<file path="src/rtl/mem_arb_pkg.sv">
// Shared types and helpers for the IF/D memory arbiter.
// The optional MEM_ARB_BYTE_WRITE_EN build uses merge_bytes for partial-word writes.
package mem_arb_pkg;

    typedef enum logic [1:0] {
        ST_IDLE   = 2'd0,
        ST_ACCESS = 2'd1,
        ST_MERGE  = 2'd2,
        ST_RESP   = 2'd3
    } state_e;

    localparam int unsigned PORT_IF = 0;
    localparam int unsigned PORT_D  = 1;

    function automatic logic [31:0] merge_bytes(input logic [31:0] old_w,
                                                input logic [31:0] new_w,
                                                input logic [3:0]  strb);
        logic [31:0] res;
        for (int b = 0; b < 4; b++) begin
            res[8*b +: 8] = strb[b] ? new_w[8*b +: 8] : old_w[8*b +: 8];
        end
        return res;
    endfunction

endpackage

</file>
<file path="src/rtl/mem_arbiter_if.sv">
// Bundle of the IF port, D port and RAM-side signals around mem_arbiter.
// slave = arbiter view, master = requesters plus RAM view.
interface mem_arbiter_if #(
    parameter int ADDR_W = 32,
    parameter int DATA_W = 32
) ();
    logic              if_req_valid;
    logic              if_req_ready;
    logic [ADDR_W-1:0] if_req_addr;
    logic              if_rsp_valid;
    logic [DATA_W-1:0] if_rsp_rdata;

    logic              d_req_valid;
    logic              d_req_ready;
    logic              d_req_we;
    logic [ADDR_W-1:0] d_req_addr;
    logic [DATA_W-1:0] d_req_wdata;
    logic [3:0]        d_req_wstrb;
    logic              d_rsp_valid;
    logic [DATA_W-1:0] d_rsp_rdata;

    logic              ram_wr_sig;
    logic [DATA_W-1:0] ram_wr_data;
    logic [ADDR_W-1:0] ram_addr;
    logic [DATA_W-1:0] ram_rd_data;

    modport slave (
        input  if_req_valid, if_req_addr,
        output if_req_ready, if_rsp_valid, if_rsp_rdata,
        input  d_req_valid, d_req_we, d_req_addr, d_req_wdata, d_req_wstrb,
        output d_req_ready, d_rsp_valid, d_rsp_rdata,
        output ram_wr_sig, ram_wr_data, ram_addr,
        input  ram_rd_data
    );

    modport master (
        output if_req_valid, if_req_addr,
        input  if_req_ready, if_rsp_valid, if_rsp_rdata,
        output d_req_valid, d_req_we, d_req_addr, d_req_wdata, d_req_wstrb,
        input  d_req_ready, d_rsp_valid, d_rsp_rdata,
        input  ram_wr_sig, ram_wr_data, ram_addr,
        output ram_rd_data
    );
endinterface

</file>
<file path="src/rtl/rr_arb2.sv">
// Two-requester round-robin grant; the pointer only moves when both request and a grant is taken.
module rr_arb2 #(
    parameter logic RR_INIT = 1'b0
) (
    input  logic       clk,
    input  logic       reset_n,
    input  logic [1:0] req,
    input  logic       take,
    output logic [1:0] gnt
);
    logic ptr_q;

    // Grant selection: contention resolved by the pointer, otherwise pass the lone request.
    always_comb begin
        gnt = 2'b00;
        if (req == 2'b11) begin
            gnt = ptr_q ? 2'b10 : 2'b01;
        end else begin
            gnt = req;
        end
    end

    // Pointer register: flip to the loser after a contended grant.
    always_ff @(posedge clk) begin
        if (!reset_n) begin
            ptr_q <= RR_INIT;
        end else if (take && (req == 2'b11)) begin
            ptr_q <= ~ptr_q;
        end else begin
            ptr_q <= ptr_q;
        end
    end
endmodule

</file>
<file path="src/rtl/mem_arbiter.sv">
// Round-robin arbiter sharing one single-port registered-read RAM between IF and D ports.
// Define MEM_ARB_BYTE_WRITE_EN to honour d_req_wstrb via a read-modify-write MERGE state.
module mem_arbiter
    import mem_arb_pkg::*;
#(
    parameter int          ADDR_W  = 32,
    parameter int          DATA_W  = 32,
    parameter int unsigned RR_INIT = 0
) (
    input  logic          clk,
    input  logic          reset_n,
    mem_arbiter_if.slave  bus
);
    state_e            state_q;
    logic              owner_q;
    logic [ADDR_W-1:0] addr_q;
    logic [DATA_W-1:0] wdata_q;
    logic              ram_wr_q;
    logic              if_rsp_q;
    logic              d_rsp_q;
    logic              rmw_s;

    logic [1:0]        req_s;
    logic [1:0]        gnt_s;
    logic              take_s;
    logic              d_direct_s;
    logic              d_rmw_s;

    assign req_s  = {bus.d_req_valid, bus.if_req_valid};
    assign take_s = (state_q == ST_IDLE) && reset_n && (req_s != 2'b00);

    rr_arb2 #(.RR_INIT(RR_INIT != 0)) u_rr (
        .clk     (clk),
        .reset_n (reset_n),
        .req     (req_s),
        .take    (take_s),
        .gnt     (gnt_s)
    );

`ifdef MEM_ARB_BYTE_WRITE_EN
    logic [3:0] wstrb_q;
    logic       rmw_q;

    // Write classification: full strobe writes directly, empty strobe reads, partial strobe merges.
    always_comb begin
        d_direct_s = 1'b0;
        d_rmw_s    = 1'b0;
        if (bus.d_req_we && (bus.d_req_wstrb == 4'hF)) begin
            d_direct_s = 1'b1;
        end else if (bus.d_req_we && (bus.d_req_wstrb != 4'h0)) begin
            d_rmw_s = 1'b1;
        end else begin
            d_direct_s = 1'b0;
        end
    end

    assign rmw_s           = rmw_q;
    assign bus.ram_wr_data = (state_q == ST_MERGE) ? merge_bytes(bus.ram_rd_data, wdata_q, wstrb_q)
                                                   : wdata_q;
`else
    logic unused_wstrb_s;
    assign unused_wstrb_s  = ^bus.d_req_wstrb;
    assign d_direct_s      = bus.d_req_we;
    assign d_rmw_s         = 1'b0;
    assign rmw_s           = 1'b0;
    assign bus.ram_wr_data = wdata_q;
`endif

    assign bus.if_req_ready = take_s & gnt_s[PORT_IF];
    assign bus.d_req_ready  = take_s & gnt_s[PORT_D];
    assign bus.ram_addr     = addr_q;
    // Gate with reset_n so a reset landing mid-write never reaches the RAM.
    assign bus.ram_wr_sig   = ram_wr_q & reset_n;
    assign bus.if_rsp_valid = if_rsp_q;
    assign bus.d_rsp_valid  = d_rsp_q;
    assign bus.if_rsp_rdata = if_rsp_q ? bus.ram_rd_data : '0;
    assign bus.d_rsp_rdata  = d_rsp_q  ? bus.ram_rd_data : '0;

    // Transaction FSM: latch the grant, drive the RAM, pulse the owner's response.
    always_ff @(posedge clk) begin
        if (!reset_n) begin
            state_q  <= ST_IDLE;
            owner_q  <= 1'b0;
            addr_q   <= '0;
            wdata_q  <= '0;
            ram_wr_q <= 1'b0;
            if_rsp_q <= 1'b0;
            d_rsp_q  <= 1'b0;
`ifdef MEM_ARB_BYTE_WRITE_EN
            rmw_q    <= 1'b0;
            wstrb_q  <= 4'h0;
`endif
        end else begin
            case (state_q)
                ST_IDLE: begin
                    if_rsp_q <= 1'b0;
                    d_rsp_q  <= 1'b0;
                    if (take_s) begin
                        owner_q  <= gnt_s[PORT_D];
                        addr_q   <= gnt_s[PORT_D] ? bus.d_req_addr : bus.if_req_addr;
                        wdata_q  <= gnt_s[PORT_D] ? bus.d_req_wdata : '0;
                        ram_wr_q <= gnt_s[PORT_D] & d_direct_s;
`ifdef MEM_ARB_BYTE_WRITE_EN
                        rmw_q    <= gnt_s[PORT_D] & d_rmw_s;
                        wstrb_q  <= gnt_s[PORT_D] ? bus.d_req_wstrb : 4'h0;
`endif
                        state_q  <= ST_ACCESS;
                    end else begin
                        ram_wr_q <= 1'b0;
                        state_q  <= ST_IDLE;
                    end
                end
                ST_ACCESS: begin
                    if (rmw_s) begin
                        ram_wr_q <= 1'b1;
                        state_q  <= ST_MERGE;
                    end else begin
                        ram_wr_q <= 1'b0;
                        if_rsp_q <= (owner_q == 1'b0);
                        d_rsp_q  <= (owner_q == 1'b1);
                        state_q  <= ST_RESP;
                    end
                end
`ifdef MEM_ARB_BYTE_WRITE_EN
                ST_MERGE: begin
                    ram_wr_q <= 1'b0;
                    if_rsp_q <= (owner_q == 1'b0);
                    d_rsp_q  <= (owner_q == 1'b1);
                    state_q  <= ST_RESP;
                end
`endif
                ST_RESP: begin
                    if_rsp_q <= 1'b0;
                    d_rsp_q  <= 1'b0;
                    ram_wr_q <= 1'b0;
                    state_q  <= ST_IDLE;
                end
                default: begin
                    if_rsp_q <= 1'b0;
                    d_rsp_q  <= 1'b0;
                    ram_wr_q <= 1'b0;
                    state_q  <= ST_IDLE;
                end
            endcase
        end
    end

    logic unused_d_rmw_s;
    assign unused_d_rmw_s = d_rmw_s;
endmodule

</file>
<file path="src/flat_wrapper.sv">
// flat-port wrapper written by rule: the top's interface ports become plain ports
module mem_arbiter_flat import mem_arb_pkg::*;
#(
    parameter int          ADDR_W  = 32,
    parameter int          DATA_W  = 32,
    parameter int unsigned RR_INIT = 0
)
  (clk, reset_n, bus_if_req_valid, bus_if_req_addr, bus_if_req_ready, bus_if_rsp_valid, bus_if_rsp_rdata, bus_d_req_valid, bus_d_req_we, bus_d_req_addr, bus_d_req_wdata, bus_d_req_wstrb, bus_d_req_ready, bus_d_rsp_valid, bus_d_rsp_rdata, bus_ram_wr_sig, bus_ram_wr_data, bus_ram_addr, bus_ram_rd_data);
  mem_arbiter_if #(.ADDR_W(ADDR_W), .DATA_W(DATA_W)) bus_i ();
  input  logic clk;
  input  logic reset_n;
  input wire logic [$bits(bus_i.if_req_valid)-1:0] bus_if_req_valid;
  input wire logic [$bits(bus_i.if_req_addr)-1:0] bus_if_req_addr;
  output wire logic [$bits(bus_i.if_req_ready)-1:0] bus_if_req_ready;
  output wire logic [$bits(bus_i.if_rsp_valid)-1:0] bus_if_rsp_valid;
  output wire logic [$bits(bus_i.if_rsp_rdata)-1:0] bus_if_rsp_rdata;
  input wire logic [$bits(bus_i.d_req_valid)-1:0] bus_d_req_valid;
  input wire logic [$bits(bus_i.d_req_we)-1:0] bus_d_req_we;
  input wire logic [$bits(bus_i.d_req_addr)-1:0] bus_d_req_addr;
  input wire logic [$bits(bus_i.d_req_wdata)-1:0] bus_d_req_wdata;
  input wire logic [$bits(bus_i.d_req_wstrb)-1:0] bus_d_req_wstrb;
  output wire logic [$bits(bus_i.d_req_ready)-1:0] bus_d_req_ready;
  output wire logic [$bits(bus_i.d_rsp_valid)-1:0] bus_d_rsp_valid;
  output wire logic [$bits(bus_i.d_rsp_rdata)-1:0] bus_d_rsp_rdata;
  output wire logic [$bits(bus_i.ram_wr_sig)-1:0] bus_ram_wr_sig;
  output wire logic [$bits(bus_i.ram_wr_data)-1:0] bus_ram_wr_data;
  output wire logic [$bits(bus_i.ram_addr)-1:0] bus_ram_addr;
  input wire logic [$bits(bus_i.ram_rd_data)-1:0] bus_ram_rd_data;
  assign bus_i.if_req_valid = bus_if_req_valid;
  assign bus_i.if_req_addr = bus_if_req_addr;
  assign bus_if_req_ready = bus_i.if_req_ready;
  assign bus_if_rsp_valid = bus_i.if_rsp_valid;
  assign bus_if_rsp_rdata = bus_i.if_rsp_rdata;
  assign bus_i.d_req_valid = bus_d_req_valid;
  assign bus_i.d_req_we = bus_d_req_we;
  assign bus_i.d_req_addr = bus_d_req_addr;
  assign bus_i.d_req_wdata = bus_d_req_wdata;
  assign bus_i.d_req_wstrb = bus_d_req_wstrb;
  assign bus_d_req_ready = bus_i.d_req_ready;
  assign bus_d_rsp_valid = bus_i.d_rsp_valid;
  assign bus_d_rsp_rdata = bus_i.d_rsp_rdata;
  assign bus_ram_wr_sig = bus_i.ram_wr_sig;
  assign bus_ram_wr_data = bus_i.ram_wr_data;
  assign bus_ram_addr = bus_i.ram_addr;
  assign bus_i.ram_rd_data = bus_ram_rd_data;
  mem_arbiter #(.ADDR_W(ADDR_W), .DATA_W(DATA_W), .RR_INIT(RR_INIT)) u_core (.clk(clk), .reset_n(reset_n), .bus(bus_i));
endmodule
</file>
<file path="config.mk">
export PLATFORM = asap7
export DESIGN_NAME = mem_arbiter_flat
export DESIGN_NICKNAME = d
export VERILOG_FILES = /design/src/rtl/mem_arb_pkg.sv /design/src/rtl/mem_arbiter_if.sv /design/src/rtl/rr_arb2.sv /design/src/rtl/mem_arbiter.sv /design/src/flat_wrapper.sv
export SDC_FILE = /design/constraint.sdc
export NUM_CORES = 1
export LEC_CHECK = 0
export BUFFER_PORTS_ARGS = -buffer_cell BUFx2_ASAP7_75t_R
export CAP_MARGIN = 20
export CORE_MARGIN = 0.5
export CORE_UTILIZATION = 25
export CORNER = TC
export CTS_CLUSTER_SIZE = 20
export DETAILED_ROUTE_END_ITERATION = 16
export PLACE_DENSITY_LB_ADDON = 0.08
export SLEW_MARGIN = 20
export SYNTH_ARGS = -nofsm -noshare
export SYNTH_HDL_FRONTEND = slang
export SYNTH_HIERARCHICAL = 1
export SYNTH_MINIMUM_KEEP_SIZE = 0
export SYNTH_SLANG_ARGS = --single-unit
</file>
<file path="constraint.sdc">
# times in ps, capacitances in fF
create_clock -name clk -period 541 [get_ports clk]
set_clock_uncertainty 10 [all_clocks]
set_input_delay 108.2 -clock clk [delete_from_list [all_inputs] [get_ports clk]]
set_output_delay 108.2 -clock clk [all_outputs]
set_load 1 [all_outputs]
</file>
==> results_dict.tcl <==
set metrics [dict create \
    status "finished, final reports clean" \
    ys_types 19 \
    diodes 0 \
    pre_cts_slack_ps 92.8 \
    grt_pass1_vias 5236 \
    post-cts-setup-buffers 0 \
    cp_slowest_cell "DFFHQNx2" \
    hold_viol_final 0 \
    syn_nets 632 \
    cp-end-kind "output pin" \
    stdcell_count 845 \
    clockRootBuffer "BUFx4" \
    m3_wirelength_um 714 \
    drt_wl_total_um 1600 \
    timing.slew.headroom 0.289 \
    vias_per_cell 6.07 \
    clockBufferDepth 2 \
    wl_per_cell_um 1.89 \
    finalMaxSlewViolations 0 \
    grt_usage 0.0756 \
    setup_tns_ps 0 \
    synth_seq_area_share 0.367 \
    m2Wirelength_um 636 \
    ys_seq_elements 71 \
    grt-ovfl-total 0 \
    num_rows 55 \
    drt_iter0_markers 83 \
    postRouteAntennaNets 0 \
    cts_buffers 9 \
    synth_compound_area_frac 0.227 \
    die_w_um 16.0 \
    placeableCoreArea_um2 222 \
    regArea_um2 20.7 \
    fin_hold_ws_ps 53.2 \
    synth_fa_ha_area_frac 0 \
    max_stage_delay_ps 115 \
    max_slew.worst_pin.slew_ps 227 \
    synthesis.area_um2 56.3 \
    clk_pin_slew_ps 24 \
    drc 0 \
    initial_core_util 0.254 \
    grt_max_degree 69 \
    pin_count 270 \
    die_area_um2 256 \
    start_kind "flip-flop" \
    cp_num_buf_inv 2 \
    route.vias.total 5130 \
    multi_input_area_um2 28.6 \
    path_delay_family "flip-flops" \
    syn-instance-count 495 \
    synthFlopType "DFFHQNx1" \
    nets 867 \
    worstSetupPathType "reg -> out" \
    drive_gt1_frac 0.619 \
    fillCellCount 1195 \
    fmax_mhz 2360 \
    grt_pass1_wl_um 2510 \
    synth_xor_xnor_area_share 0.00311 \
    ir_worst_vdd_uv 1000 \
    dr.pass1.iters 4 \
    synth_comb_area_leader "simple AND/OR/NAND/NOR gates" \
    layout_setup_ws_ps 118 \
    dpl.hpwl_um 1150 \
    mostFrequentLayoutCell "BUFx2" \
    final_cell_mix "267 x BUFx2, 131 x AND2x2, 96 x AO21x1, 71 x INVx1, 70 x DFFHQNx1" \
    top_layer "M5" \
    rsz0062_at_grt "no" \
    crit_fanout 42 \
    final_core_util 0.347 \
    finalSetupViolations 0 \
    yosysWarnings 34 \
    cts-resized-gates 0 \
    synthToLayoutAreaGrowth_pct 36.8 \
    cp.required_ps 423 \
    arrival_ps 305 \
    htreeDepth 3 \
    hp-class "in -> reg" \
    m4_wirelength_um 141 \
    ff2ff_setup_slack_ps 169 \
    clock_latency_ps 63 \
    synthArstFlopShare 0 \
    fin_crit_ps 423 \
    power.density_nw_per_um2 4800 \
    p_leak_nw 79.3 \
    cts_tree "done" \
    maxCapViolCount 0 \
    die_h_um 16.0 \
    clock-sinks 71 \
    path_cells "BUFx6f -> AND3x1 -> BUFx2" \
    gp_congestion 0.565 \
    dp_cells 829 \
    synth_area_per_cell_um2 0.114 \
    period_share 0.782 \
    yosys.area_share.simple 0.277 \
    port_buffers 265 \
    ctsHoldBuffers 0 \
]
[path summary, 6_finish.rpt]
check | startpoint | endpoint | cells past startpoint
worst max register to register | u_core/u_rr/ptr_q | u_core/bus.ram_addr[27] | 4
worst max-delay path | u_core/state_q[0] | bus_d_req_ready | 3
worst min register to register | u_core/owner_q | u_core/bus.if_rsp_valid | 1
worst min-delay path | bus_d_req_we | u_core/ram_wr_q | 2
[area by class of cell]
cell class	count	share of cell area
repair buffers	270	0.257
clock buffers	12	0.0165
well taps	110	0.0416
multi-input cells	307	0.371
inverters	71	0.0403
flip-flops and latches	71	0.269
clock inverters	4	0.00454
[metal layers]
| metal | track usage | vias to the layer above |
|---|---|---|
| M1 | - | 2074 |
| M2 | 0.162 | 2527 |
| M3 | 0.142 | 368 |
| M4 | 0.0336 | 161 |
| M5 | 0.0351 | 0 |
| M6 | 0 | 0 |
| M7 | 0 | - |
[state kept, by name (all words and copies together), names as in the netlist]
register and count:
u_core/bus.d_rsp_valid 1, u_core/bus.if_rsp_valid 1, u_core/bus.ram_addr 32, u_core/bus.ram_wr_data 32
u_core/owner_q 1, u_core/ram_wr_q 1, u_core/state_q 2, u_core/u_rr/ptr_q 1
[power by group]
group	leakage (nW)	internal, mW	switching (mW)
Combinational	61.5	0.0506	0.0413
Sequential	15.9	0.168	0.00441
Clock	1.93	0.0450	0.0604
Total	79.3	0.263	0.106
[synth_stat cells (2+ instances only)]
master / n / area share
BUFx2: 35 / 0.045
AO21x1: 96 / 0.15
AND4x1: 32 / 0.058
DFFHQNx1: 71 / 0.37
OA211x2: 33 / 0.068
AND3x1: 3 / 0.0047
BUFx12f: 2 / 0.0093
AND2x2: 131 / 0.20
INVx1: 71 / 0.055
BUFx3: 8 / 0.012
OA21x2: 2 / 0.0036
AOI21x1: 3 / 0.0062
NOR2x1: 2 / 0.0031
[through the flow]
stage               area, um2  total power, mW
floorplan                56.3            0.240
global placement         75.5            0.272
detailed placement       75.5            0.272
CTS                      77.1            0.373
global route             77.1            0.383
finish                   77.1            0.370
[cells by family (layout without fill, tap and decap cells)]
| family | Yosys count | count (layout) |
|---|---|---|
| simple gates | 172 | 172 |
| compound gates | 134 | 134 |
| buf+inv | 117 | 357 |
| flops | 71 | 71 |
| xor+xnor | 1 | 1 |
No activity file was read; power rests on OpenSTA's default activity.
